$ cat config.mk
export PLATFORM = asap7
export DESIGN_NAME = ram_arbiter_flat
export DESIGN_NICKNAME = d
export VERILOG_FILES = /design/src/rtl/ram_arbiter_if.sv /design/src/rtl/ram_arbiter.sv /design/src/flat_wrapper.sv
export SDC_FILE = /design/constraint.sdc
export NUM_CORES = 1
export LEC_CHECK = 0
export BUFFER_PORTS_ARGS = -buffer_cell BUFx2_ASAP7_75t_R
export CORE_MARGIN = 1
export CORE_UTILIZATION = 42
export CORNER = TC
export DETAILED_ROUTE_END_ITERATION = 8
export HOLD_SLACK_MARGIN = 8.0
export PLACE_DENSITY_LB_ADDON = 0.3
export SLEW_MARGIN = 20
export SYNTH_ARGS = -nofsm -noshare
export SYNTH_HDL_FRONTEND = slang
export SYNTH_SLANG_ARGS = --single-unit
$ cat constraint.sdc
# times in ps, capacitances in fF
create_clock -name clk -period 290 [get_ports clk]
set_clock_uncertainty 5 [all_clocks]
set_input_delay 58 -clock clk [delete_from_list [all_inputs] [get_ports clk]]
set_output_delay 58 -clock clk [all_outputs]
set_load 1 [all_outputs]
$ cat src/rtl/ram_arbiter_if.sv
// Requester-side and RAM-side signal bundle for the two-port RAM arbiter.
interface ram_arbiter_if #(
  parameter int ADDR_WIDTH = 4,
  parameter int DATA_WIDTH = 16
);
  logic                  req_a, req_b;
  logic                  we_a, we_b;
  logic [ADDR_WIDTH-1:0] addr_a, addr_b;
  logic [DATA_WIDTH-1:0] wdata_a, wdata_b;
  logic                  gnt_a, gnt_b;
  logic                  rvalid_a, rvalid_b;
  logic [DATA_WIDTH-1:0] rdata;
  logic                  err;
  logic                  busy;
  logic                  ram_wren, ram_rden;
  logic [ADDR_WIDTH-1:0] ram_addr;
  logic [DATA_WIDTH-1:0] ram_wr_data;
  logic [DATA_WIDTH-1:0] ram_rd_data;

  modport slave (
    input  req_a, req_b, we_a, we_b, addr_a, addr_b, wdata_a, wdata_b, ram_rd_data,
    output gnt_a, gnt_b, rvalid_a, rvalid_b, rdata, err, busy,
           ram_wren, ram_rden, ram_addr, ram_wr_data
  );

  modport master (
    output req_a, req_b, we_a, we_b, addr_a, addr_b, wdata_a, wdata_b, ram_rd_data,
    input  gnt_a, gnt_b, rvalid_a, rvalid_b, rdata, err, busy,
           ram_wren, ram_rden, ram_addr, ram_wr_data
  );
endinterface

$ cat src/rtl/ram_arbiter.sv
// Round-robin arbiter sharing one single-port RAM between requesters A and B.
module ram_arbiter #(
  parameter int ADDR_WIDTH = 4,
  parameter int DATA_WIDTH = 16,
  parameter int MEM_DEPTH  = 8
) (
  input  logic          clk,
  input  logic          rst,
  ram_arbiter_if.slave  bus
);
  localparam logic [ADDR_WIDTH:0] DEPTH = (ADDR_WIDTH+1)'(MEM_DEPTH);

  typedef enum logic [1:0] {IDLE, WR, RD, RDRET} state_t;

  state_t                state, state_nxt;
  logic                  prio_b, owner_b, oor_q;
  logic [ADDR_WIDTH-1:0] addr_q;
  logic [DATA_WIDTH-1:0] wdata_q;

  logic                  any_req, pick_b, sel_we;
  logic [ADDR_WIDTH-1:0] sel_addr;
  logic [DATA_WIDTH-1:0] sel_wdata;
  logic                  gnt, rvalid, err, wren, rden;

  // B wins when it is alone or when both ask and B holds priority
  assign any_req   = bus.req_a | bus.req_b;
  assign pick_b    = bus.req_b & (~bus.req_a | prio_b);
  assign sel_we    = pick_b ? bus.we_b    : bus.we_a;
  assign sel_addr  = pick_b ? bus.addr_b  : bus.addr_a;
  assign sel_wdata = pick_b ? bus.wdata_b : bus.wdata_a;

  always_ff @(posedge clk or negedge rst) begin
    if (!rst) begin
      state   <= IDLE;
      prio_b  <= 1'b0;
      owner_b <= 1'b0;
      oor_q   <= 1'b0;
      addr_q  <= '0;
      wdata_q <= '0;
    end else begin
      state <= state_nxt;
      if (state == IDLE && any_req) begin
        owner_b <= pick_b;
        prio_b  <= ~pick_b;
        addr_q  <= sel_addr;
        wdata_q <= sel_wdata;
        oor_q   <= {1'b0, sel_addr} >= DEPTH;
      end
    end
  end

  always_comb begin
    state_nxt = state;
    gnt       = 1'b0;
    rvalid    = 1'b0;
    err       = 1'b0;
    wren      = 1'b0;
    rden      = 1'b0;
    case (state)
      IDLE: if (any_req) state_nxt = sel_we ? WR : RD;
      WR: begin
        gnt       = 1'b1;
        err       = oor_q;
        wren      = ~oor_q;
        state_nxt = IDLE;
      end
      RD: begin
        gnt       = 1'b1;
        err       = oor_q;
        rden      = ~oor_q;
        state_nxt = oor_q ? IDLE : RDRET;
      end
      RDRET: begin
        rvalid    = 1'b1;
        state_nxt = IDLE;
      end
      default: state_nxt = IDLE;
    endcase
  end

  assign bus.gnt_a       = gnt & ~owner_b;
  assign bus.gnt_b       = gnt &  owner_b;
  assign bus.rvalid_a    = rvalid & ~owner_b;
  assign bus.rvalid_b    = rvalid &  owner_b;
  assign bus.rdata       = bus.ram_rd_data;
  assign bus.err         = err;
  assign bus.busy        = (state != IDLE);
  assign bus.ram_wren    = wren;
  assign bus.ram_rden    = rden;
  assign bus.ram_addr    = addr_q;
  assign bus.ram_wr_data = wdata_q;
endmodule

$ cat src/flat_wrapper.sv
// flat-port wrapper written by rule: the top's interface ports become plain ports
module ram_arbiter_flat 
#(
  parameter int ADDR_WIDTH = 4,
  parameter int DATA_WIDTH = 16,
  parameter int MEM_DEPTH  = 8
)
  (clk, rst, bus_req_a, bus_req_b, bus_we_a, bus_we_b, bus_addr_a, bus_addr_b, bus_wdata_a, bus_wdata_b, bus_ram_rd_data, bus_gnt_a, bus_gnt_b, bus_rvalid_a, bus_rvalid_b, bus_rdata, bus_err, bus_busy, bus_ram_wren, bus_ram_rden, bus_ram_addr, bus_ram_wr_data);
  ram_arbiter_if #(.ADDR_WIDTH(ADDR_WIDTH), .DATA_WIDTH(DATA_WIDTH)) bus_i ();
  input  logic clk;
  input  logic rst;
  input wire logic [$bits(bus_i.req_a)-1:0] bus_req_a;
  input wire logic [$bits(bus_i.req_b)-1:0] bus_req_b;
  input wire logic [$bits(bus_i.we_a)-1:0] bus_we_a;
  input wire logic [$bits(bus_i.we_b)-1:0] bus_we_b;
  input wire logic [$bits(bus_i.addr_a)-1:0] bus_addr_a;
  input wire logic [$bits(bus_i.addr_b)-1:0] bus_addr_b;
  input wire logic [$bits(bus_i.wdata_a)-1:0] bus_wdata_a;
  input wire logic [$bits(bus_i.wdata_b)-1:0] bus_wdata_b;
  input wire logic [$bits(bus_i.ram_rd_data)-1:0] bus_ram_rd_data;
  output wire logic [$bits(bus_i.gnt_a)-1:0] bus_gnt_a;
  output wire logic [$bits(bus_i.gnt_b)-1:0] bus_gnt_b;
  output wire logic [$bits(bus_i.rvalid_a)-1:0] bus_rvalid_a;
  output wire logic [$bits(bus_i.rvalid_b)-1:0] bus_rvalid_b;
  output wire logic [$bits(bus_i.rdata)-1:0] bus_rdata;
  output wire logic [$bits(bus_i.err)-1:0] bus_err;
  output wire logic [$bits(bus_i.busy)-1:0] bus_busy;
  output wire logic [$bits(bus_i.ram_wren)-1:0] bus_ram_wren;
  output wire logic [$bits(bus_i.ram_rden)-1:0] bus_ram_rden;
  output wire logic [$bits(bus_i.ram_addr)-1:0] bus_ram_addr;
  output wire logic [$bits(bus_i.ram_wr_data)-1:0] bus_ram_wr_data;
  assign bus_i.req_a = bus_req_a;
  assign bus_i.req_b = bus_req_b;
  assign bus_i.we_a = bus_we_a;
  assign bus_i.we_b = bus_we_b;
  assign bus_i.addr_a = bus_addr_a;
  assign bus_i.addr_b = bus_addr_b;
  assign bus_i.wdata_a = bus_wdata_a;
  assign bus_i.wdata_b = bus_wdata_b;
  assign bus_i.ram_rd_data = bus_ram_rd_data;
  assign bus_gnt_a = bus_i.gnt_a;
  assign bus_gnt_b = bus_i.gnt_b;
  assign bus_rvalid_a = bus_i.rvalid_a;
  assign bus_rvalid_b = bus_i.rvalid_b;
  assign bus_rdata = bus_i.rdata;
  assign bus_err = bus_i.err;
  assign bus_busy = bus_i.busy;
  assign bus_ram_wren = bus_i.ram_wren;
  assign bus_ram_rden = bus_i.ram_rden;
  assign bus_ram_addr = bus_i.ram_addr;
  assign bus_ram_wr_data = bus_i.ram_wr_data;
  ram_arbiter #(.ADDR_WIDTH(ADDR_WIDTH), .DATA_WIDTH(DATA_WIDTH), .MEM_DEPTH(MEM_DEPTH)) u_core (.clk(clk), .rst(rst), .bus(bus_i));
endmodule
# ---- Word-level counts from Yosys, hierarchy flattened
# Index checks and enable logic that the tools add are counted.
dict set report classes {
  n_eq_ne 4
  mux 12
  reduce_logical 5
  bitwise_logic 11
  n_lt_le_gt_ge 1
}
# operator n
set op_table {}
lappend op_table {{2-to-1 mux 16 bit} 1}
lappend op_table {{2-to-1 mux 1 bit} 6}
lappend op_table {{2-to-1 mux 2 bit} 3}
lappend op_table {{case mux 2 bit (3 select lines)} 1}
lappend op_table {{bitwise AND 1 bit} 5}
lappend op_table {{equality test 2 bit, second input constant} 2}
lappend op_table {{greater-or-equal comparator 4 bit, second input constant} 1}
lappend op_table {{2-to-1 mux 4 bit} 1}
lappend op_table {{inverter 1 bit} 4}
lappend op_table {{OR reduction 2 bit} 2}
lappend op_table {{equality test 2 x 1 -> 1 bit, second input constant} 1}
lappend op_table {{logical NOT 2 bit} 1}
lappend op_table {{!= test 2 x 1 -> 1 bit, second input constant} 1}
lappend op_table {{bitwise OR 1 bit} 2}
lappend op_table {{nonzero test 2 bit} 1}
lappend op_table {{logical AND 1 bit} 1}
dict set report word_totals {
  output_inout_bits 44
  reg_bits 25
}

# ---- Logic depth before layout (Yosys ltp)
# Gate-level depths: netlist of run 1.
dict set report logic_depth {
  word_depth 7
  mapped_depth 4
}

# ---- Least setup slack after synthesis of run 1
# OpenSTA, ideal clock, no wires.
dict set report synth_path {
  path_kind {register -> register}
  startpoint {register u_core.state[0]}
  endpoint {register u_core.wdata_q[10] (netlist: u_core.bus.ram_wr_data[10])}
  slack_ps 61.4
  stages_incl_launch_ff 5
  period_less_slack_ps 228.6
  arrival_ps 204.2
  setup_ps 19.4
  path_cell_list {DFFASRHQNx1 OA211x2 INVx1 BUFx2 AO222x2}
}
dict set report synth_between {
  elab_chain_cells 2
}
# item line_no
set synth_lines {}
lappend synth_lines {{from (decl)} ram_arbiter.sv:15} ;# state_t state, state_nxt;
lappend synth_lines {{from (signal assigned)} ram_arbiter.sv:41} ;# state <= state_nxt;
lappend synth_lines {{logical NOT 2 bit} ram_arbiter.sv:42} ;# if (state == IDLE && any_req) begin
lappend synth_lines {{logical AND 1 bit} ram_arbiter.sv:42}
lappend synth_lines {{to (signal assigned)} ram_arbiter.sv:46} ;# wdata_q <= sel_wdata;
lappend synth_lines {{to (decl)} ram_arbiter.sv:18} ;# logic [DATA_WIDTH-1:0] wdata_q;
# No other way between the ends.
# A chain may end at the register's enable or synchronous reset.

# ---- Final worst setup path of run 1
dict set report layout_path {
  startpoint {register u_core.state[0]}
  endpoint {output bus_rvalid_b}
}
dict set report layout_between {
  elab_chain_cells 3
}
# item line_no
set layout_lines {}
lappend layout_lines {{equality test 2 bit} ram_arbiter.sv:59} ;# case (state)
lappend layout_lines {{2-to-1 mux 1 bit} ram_arbiter.sv:59}
lappend layout_lines {{bitwise AND 1 bit} ram_arbiter.sv:84} ;# assign bus.rvalid_b = rvalid & owner_b;
lappend layout_lines {{to (decl)} flat_wrapper.sv:24} ;# output wire logic [$bits(bus_i.rvalid_b)-1:0] bus_rvalid_b;
# No other way between the ends.

==> results of run 1 <==
-- worst max path at each step --
stage | from | end | slack [ps] | depth (start not counted)
6_report | u_core.state[0] | bus_rvalid_b | 13 | 4
3_5_place_dp | u_core.state[0] | u_core.bus.ram_wr_data[12] | 41 | 3
3_3_place_gp | u_core.state[0] | u_core.bus.ram_wr_data[12] | 45 | 3
4_1_cts | u_core.state[0] | bus_err | 4 | 3
2_1_floorplan | u_core.state[0] | u_core.bus.ram_wr_data[10] | 61 | 4
5_1_grt | u_core.state[0] | bus_busy | 7 | 4
-- cell usage after synthesis, drive strengths merged --
| master | instances |
|---|---|
| AND2 | 3 |
| AND3 | 4 |
| AO21 | 3 |
| AO222 | 20 |
| AO32 | 1 |
| BUF | 23 |
| DFFASRHQN | 24 |
| INV | 28 |
| NAND2 | 2 |
| NOR2 | 3 |
| OA21 | 5 |
| OA211 | 2 |
| OAI21 | 1 |
| OR2 | 1 |
| OR3 | 1 |
| TIEHI | 1 |
| XNOR2 | 1 |
-- per-stage QoR --
stage | power, mW | instance area [sq um] | util, % | setup WS [ps] | hold WS [ps]
2_1_floorplan | 0.395 | 19.4 | - | 61.4 | 31.8
3_3_place_gp | 0.472 | 24.5 | 58.0 | 44.8 | 73.0
3_5_place_dp | 0.478 | 24.5 | 58.0 | 41.3 | 73.6
4_1_cts | 0.513 | 24.8 | 58.5 | 4.44 | 15.0
5_1_grt | 0.538 | 25.0 | 59.1 | 7.00 | 14.3
6_report | 0.517 | 25.0 | 59.1 | 13.1 | 12.8
-- per-layer routing --
metal  wire length, um  vias up  track usage (%)
M3                 205      129             14.6
M1                   -      558                -
M6                   1        0            0.531
M7                   0        -                0
M5                  53       10             5.52
M2                 142      804             13.9
M4                  40       69             2.19
-- sequential cells by signal (all words and copies together), names as in the netlist --
name,count
u_core.bus.ram_addr,4
u_core.owner_b,1
u_core.state,2
u_core.prio_b,1
u_core.bus.ram_wr_data,16
-- layout make-up --
cell class	instances	area, sq um	share of cell area (%)
clock buffer	3	0.219	0.874
timing repair buffer	79	5.85	23.4
tap	48	1.40	5.59
inverter	28	1.22	4.90
tie	24	1.05	4.20
multi-input combinational	47	6.18	24.7
sequential	24	9.10	36.4
-- critical path, delay by kind of cell (launching register included) --
family        cells  cell delay, ps
simple gates      1              27
flops             1              82
buf+inv           3              56
-- placed cells by master (no fill, tap or decap) --
master	synthesis	routed
BUFx2	21	76
INVx1	28	28
DFFASRHQNx1	24	24
TIEHIx1	1	24
AO222x2	20	20
BUFx3	0	6
OA21x2	5	5
AND3x1	4	4
NOR2x1	3	3
AO21x1	3	3
OA211x2	2	2
NAND2x1	2	2
AND2x2	2	2
AND2x4	1	1
XNOR2x2	1	1
OR3x1	1	1
OAI21x1	1	1
AO32x1	1	1
OR2x2	1	1
-- power by group through the flow --
| stage | logic [mW] | clock network (mW) | registers, mW |
|---|---|---|---|
| floorplan | 0.203 | 0 | 0.192 |
| global placement | 0.276 | 0 | 0.195 |
| detailed placement | 0.282 | 0 | 0.196 |
| CTS | 0.282 | 0.0384 | 0.193 |
| global route | 0.304 | 0.0401 | 0.193 |
| finish | 0.289 | 0.0385 | 0.190 |
-- cell families after synthesis --
kind of cell,synth area share [%]
flops,49.5
other cells,0.238
buf+inv,16.6
compound gates,25.8
xor+xnor,0.873
simple gates,6.98
-- repair_timing --
| action | in CTS | in global routing |
|---|---|---|
| resized for setup | 0 | 0 |
| setup buffers | 0 | 3 |
| endpoints found under the hold margin | 0 | 0 |
| endpoints found under the setup margin | 0 | 4 |
| hold buffers | 0 | 0 |
==> impl_metrics.toml, run 1 <==
[critical_path]
crit_chain = "BUFx3 > OR3x1 > INVx1 > BUFx2"
start_kind = "flip-flop"
cp_max_fo = 5
r2r-end = "u_core.bus.ram_wr_data[1]"
cp.required_ps = 227
crit_slowest_cell = "DFFASRHQNx1"
rrSetupSlack_ps = 26
timing.rr.start = "u_core.state[0]"
critical_path_arrival_ps = 214
endpoint_kind = "output port"
ff2ff_path_depth = 4
crit_type = "flip-flop to output port"
slowest_delay_ps = 82

[synthesis]
post-synth-top-area-cell = "DFFASRHQNx1"
seq_area_frac_synth_pct = 49.5
yosysTopAreaCellShare_pct = 49.5
ys_seq_elements = 24
yosysWarningCount = 1
synth_cells = 123
ys_types = 19
yosys-top-cells-area = "DFFASRHQNx1 (50%), AO222x2 (19%), BUFx2 (8.3%), INVx1 (6.7%), OA21x2 (2.8%)"
synthesis.area_sq_um = 18.4
syn_area_per_cell_sq_um = 0.149

[layout]
fillers = 217
nNetsFinal = 269
final_cells = 253
drive_gt1_share_pct = 55.6
n_antenna_cell = 0
syn2layout_area_growth_pct = 36.2

[die]
io_pins = 106
core_area_sq_um = 42.3
die_area_sq_um = 74.2
die_w_um = 8.61
rows = 24
die_h_um = 8.61
start_util_pct = 43.4

[sta]
max_freq_mhz = 3610
drv_slew = 0
max_slew_margin_pct = 67.4
period_minus_slack_ps = 277
period_share_pct = 95.5
hold_viol_final = 0
setup_viol = 0
worst_pin_slew_ps = 104
tns_ps = 0
rsz0062_at_grt = "no"

[status]
outcome = "finished clean"

[clocking]
cts_buffer_depth = 2
cts_htree_levels = 1
cts_tree = "built"
cts-root-buf = "BUFx2"
path_clk_slew_ps = 40
numClockSinks = 24
clk_latency_ps = 48
numCtsBuffers = 3

[power]
sequentialPowerShare_pct = 36.7
switchingPower_mw = 0.179
cellPowerDensity_nw_per_um2 = 20700
power_frac_clock_pct = 7.5
combPwrFrac_pct = 55.8
vdd_ir_drop_max_uv = 4050
netSwitchingFraction_pct = 34.6
p_int_mw = 0.338
p_leak_nw = 15.7

[routing]
drtIter0Drc = 25
drc = 0
drt-total-wl_um = 444
vias = 1570
wl_per_cell_um = 1.75
viasPerCell = 6.21
route.antenna.remaining_nets = 0
drtPass1Iterations = 4

[grt]
first_global_vias = 1552
overflow = 0
grtUsageTotal_pct = 7.41
grt_max_degree = 25
grt_pass1_wl_um = 707

[placed_design]
place_inst = 247
io_buffer_count = 73
gp_congestion = 0.511
hpwl_um = 365

[worst_hold_path]
hold_path.class = "input pin to async pin"

[job]
drv_cap = 0
No activity file was read; power rests on OpenSTA's default activity.
==> run 2: changes to the inputs <==
Settings changed: CORE_UTILIZATION 42 to 43, CTS_BUF_LIST set to BUFx8_ASAP7_75t_R.
==> impl_metrics.toml, run 2 (synthesis gave the netlist of run 1 again) <==
[clocking]
numCtsBuffers = 3
cts_tree = "built"
cts-root-buf = "BUFx8"
cts_htree_levels = 1
postCtsSetupRepairBufs = 0
numClockSinks = 24
cts_resized = 0
cts-hold-fix-buffers = 0
clk_latency_ps = 45
path_clk_slew_ps = 17
cts_buffer_depth = 2

[die]
io_pins = 106
core_area_sq_um = 40.2
die_area_sq_um = 72.9
die_w_um = 8.54
start_util_pct = 45.7
rows = 23
die_h_um = 8.54

[routing]
route.antenna.remaining_nets = 0
drtIter0Drc = 53
wl_per_cell_um = 1.84
drt-total-wl_um = 457
drc = 0
wl_m4_um = 62
wl_m3_um = 193
wl_m2_um = 130
viasPerCell = 6.27
drtPass1Iterations = 2
vias = 1554

[placed_design]
placed_area_sq_um = 24.4
gp_congestion = 0.538
io_buffer_count = 73
hpwl_um = 368

[layout]
final_cell_mix = "BUFx2 (73), INVx1 (28), DFFASRHQNx1 (24), TIEHIx1 (24), AO222x2 (20)"
drive_gt1_share_pct = 55.0
largest_reg_flops = 16
n_antenna_cell = 0
regArea_sq_um = 9.10
multi_input_area_sq_um = 6.18
final_cell_area_sq_um = 25.0
nNetsFinal = 265
final_common_cell = "BUFx2"
syn2layout_area_growth_pct = 36.0
fillers = 222
final_core_util_pct = 62.1

[critical_path]
crit_family = "flip-flops"
slowest_delay_ps = 84
timing.rr.start = "u_core.state[0]"
critical_path_arrival_ps = 215
start_kind = "flip-flop"
crit_type = "flip-flop to output port"
endpoint_kind = "output port"
critical_path.n_buffers_inverters = 1
worstSetupStartpoint = "u_core.state[0]"
ff2ff_path_depth = 3
crit_chain = "XNOR2x2 > NOR2x1 > BUFx2"
cp.required_ps = 227
cp.depth = 3
crit_slowest_cell = "DFFASRHQNx1"
cp_max_fo = 8

[status]
outcome = "finished clean"

[sta]
rsz0062_at_grt = "no"
period_share_pct = 95.7
hold_viol_final = 0
period_minus_slack_ps = 278
max_freq_mhz = 3600
drv_slew = 0
worst_pin_slew_ps = 106
max_slew_margin_pct = 66.9
tns_ps = 0
setup_viol = 0
whs_ps = 20.8

[power]
p_leak_nw = 15.8
sequentialPowerShare_pct = 36.1
power.total_mw = 0.538
vdd_ir_drop_max_uv = 6450
switchingPower_mw = 0.181
netSwitchingFraction_pct = 33.6
p_int_mw = 0.358
cellPowerDensity_nw_per_um2 = 21500
power_frac_clock_pct = 12.6
combPwrFrac_pct = 51.3

[job]
drv_cap = 0

[grt]
grt_max_degree = 25
grtUsageTotal_pct = 7.53
grt_pass1_wl_um = 668
first_global_vias = 1496
overflow = 0

[worst_hold_path]
hold_path.class = "input pin to async pin"
==> run 2: changes by cell type in the layout (fill, tap and decap cells not counted), sizes merged <==
| cell | change |
|---|---|
| INV | +1 |
| BUF | -4 |
==> run 2: per-stage QoR <==
| stage | instances | setup slack, ps |
|---|---|---|
| floorplan | 146 | 61.4 |
| finish | 248 | 12.3 |
| detailed placement | 244 | 40.9 |
| global placement | 244 | 45.3 |
| CTS | 248 | 11.3 |
| global route | 248 | 7.34 |
==> run 2: power by group through the flow <==
stage / Clock, mW / Sequential [mW] / Combinational, mW
after floorplan: 0 / 0.192 / 0.203
after global placement: 0 / 0.195 / 0.275
after detailed placement: 0 / 0.197 / 0.279
after CTS: 0.0690 / 0.195 / 0.279
after global routing: 0.0712 / 0.196 / 0.289
final: 0.0680 / 0.194 / 0.276
==> run 2: worst paths after layout <==
| path | to | slack, ps |
|---|---|---|
| worst min-delay path | u_core.bus.ram_wr_data[4] | 21 |
| max in group asynchronous | u_core.bus.ram_addr[3] | 236 |
| worst max-delay path | bus_gnt_a | 12 |
| worst min register to register | u_core.bus.ram_wr_data[3] | 73 |
| min in group clk | u_core.bus.ram_wr_data[12] | 31 |
| worst max register to register | u_core.bus.ram_wr_data[12] | 33 |
==> run 2: worst reg2reg max path, stage delays in order (launching register included) <==
cell         delay (ps)
DFFASRHQNx1          85
AND2x4               35
OA211x2              62
AO222x2              64
==> run 2: layout make-up <==
type / instances / area share, %
clock buffers: 3 / 2.10
clock inverters: 1 / 0.292
inverters: 28 / 4.90
multi-input cells: 47 / 24.7
flip-flops and latches: 24 / 36.4
well taps: 46 / 5.37
tie cells: 24 / 4.20
repair buffers: 75 / 22.0
==> run 2: routing by layer <==
layer	vias to the layer above	global-route usage, %
M7	-	0
M6	0	0.0942
M5	2	7.32
M4	76	2.96
M3	125	13.3
M2	800	14.2
M1	551	-
==> run 3: changes to the inputs <==
Settings changed: CORE_UTILIZATION 43 to 47.
Clock period 290 ps to 320 ps, I/O delays scaled along.
==> impl_metrics.toml, run 3 (synthesis gave the netlist of run 1 again) <==
[clocking]
numClockSinks = 24
clk_latency_ps = 45
cts-root-buf = "BUFx8"
postCtsSetupRepairBufs = 0
cts_resized = 0
cts_htree_levels = 1
cts-hold-fix-buffers = 0
cts_buffer_depth = 2
path_clk_slew_ps = 16
numCtsBuffers = 3
cts_tree = "built"

[sta]
max_slew_margin_pct = 55.6
worst_pin_slew_ps = 142
tns_ps = 0
period_share_pct = 88.6
rsz0062_at_grt = "no"
period_minus_slack_ps = 284
hold_viol_final = 0
setup_ws_ps = 36.5
drv_slew = 0
setup_viol = 0
max_freq_mhz = 3530

[placed_design]
place_inst = 240
io_buffer_count = 73
gp_congestion = 0.553
post-place-ws_ps = 43.8
hpwl_um = 340

[critical_path]
cp_max_fo = 8
cp.required_ps = 251
endpoint_kind = "output port"
timing.rr.start = "u_core.state[0]"
critical_path_arrival_ps = 215
crit_type = "flip-flop to output port"
start_kind = "flip-flop"
ff2ff_path_depth = 3
rrSetupSlack_ps = 42
r2r-end = "u_core.bus.ram_wr_data[7]"

[grt]
grtUsageTotal_pct = 7.61
first_global_vias = 1540
grt_max_degree = 25
grt_pass1_wl_um = 657
overflow = 0

[die]
core_area_sq_um = 36.9
start_util_pct = 49.8
die_area_sq_um = 68.1
die_h_um = 8.25
die_w_um = 8.25
io_pins = 106
rows = 22

[routing]
vias = 1548
route.antenna.remaining_nets = 0
wl_m3_um = 176
wl_per_cell_um = 1.75
wl_m2_um = 129
drc = 0
viasPerCell = 6.34
drtIter0Drc = 33
drt-total-wl_um = 427
wl_m4_um = 59
drtPass1Iterations = 2

[job]
drv_cap = 0

[layout]
final_core_util_pct = 67.4
drive_gt1_share_pct = 54.5
final_common_cell = "BUFx2"
fillers = 211
largest_reg_flops = 16
n_antenna_cell = 0
syn2layout_area_growth_pct = 35.3
final_cells = 244
nNetsFinal = 263
final_cell_mix = "BUFx2 (73), INVx1 (28), DFFASRHQNx1 (24), TIEHIx1 (24), AO222x2 (20)"

[worst_hold_path]
hold_path.class = "input pin to async pin"

[status]
outcome = "finished clean"

[power]
vdd_ir_drop_max_uv = 5220
power.total_mw = 0.490
cellPowerDensity_nw_per_um2 = 19700
p_leak_nw = 15.7
run 3: cell types whose count changed in the layout (fill, tap and decap cells not counted):
cell   delta
BUFx8     +1
BUFx3     -2
INVx3     -1
run 3: metal layers:
layer,GRT usage (%),share of wire [%],vias to the layer above
M7,0,0,-
M6,0.680,0.47,0
M4,3.44,14,63
M5,6.31,14,12
M3,13.5,41,143
M2,14.5,30,783
M1,-,-,547
run 3: power breakdown:
part / switching [mW] / internal, mW
combinational: 0.108 / 0.138
clock: 0.0264 / 0.0424
sequential: 0.0256 / 0.150
total: 0.160 / 0.330
run 3: layout make-up:
class	count	area, sq um	area share, %
inverters	28	1.22	4.93
flip-flops and latches	24	9.10	36.6
clock buffers	4	0.700	2.82
well taps	44	1.28	5.16
multi-input cells	47	6.18	24.9
repair buffers	73	5.32	21.4
tie cells	24	1.05	4.22
run 3: worst max-delay path, cell delays in order, from the launching register on:
cell,delay (ps)
DFFASRHQNx1,84
XNOR2x2,52
NOR2x1,12
BUFx2,21
run 3: how the worst max path moves through the flow:
stage                          startpoint                          to
after detailed placement  u_core.state[0]   u_core.bus.ram_wr_data[2]
final                     u_core.state[0]                     bus_err
after global routing      u_core.state[0]                     bus_err
after CTS                 u_core.state[0]                     bus_err
after floorplan           u_core.state[0]  u_core.bus.ram_wr_data[10]
after global placement    u_core.state[1]  u_core.bus.ram_wr_data[10]
run 3: metrics by stage:
step	area, sq um	hold WS (ps)
floorplan	19.4	37.8
global placement	24.2	73.1
detailed placement	24.2	73.6
CTS	24.9	29.0
global route	24.9	29.4
finish	24.9	27.3
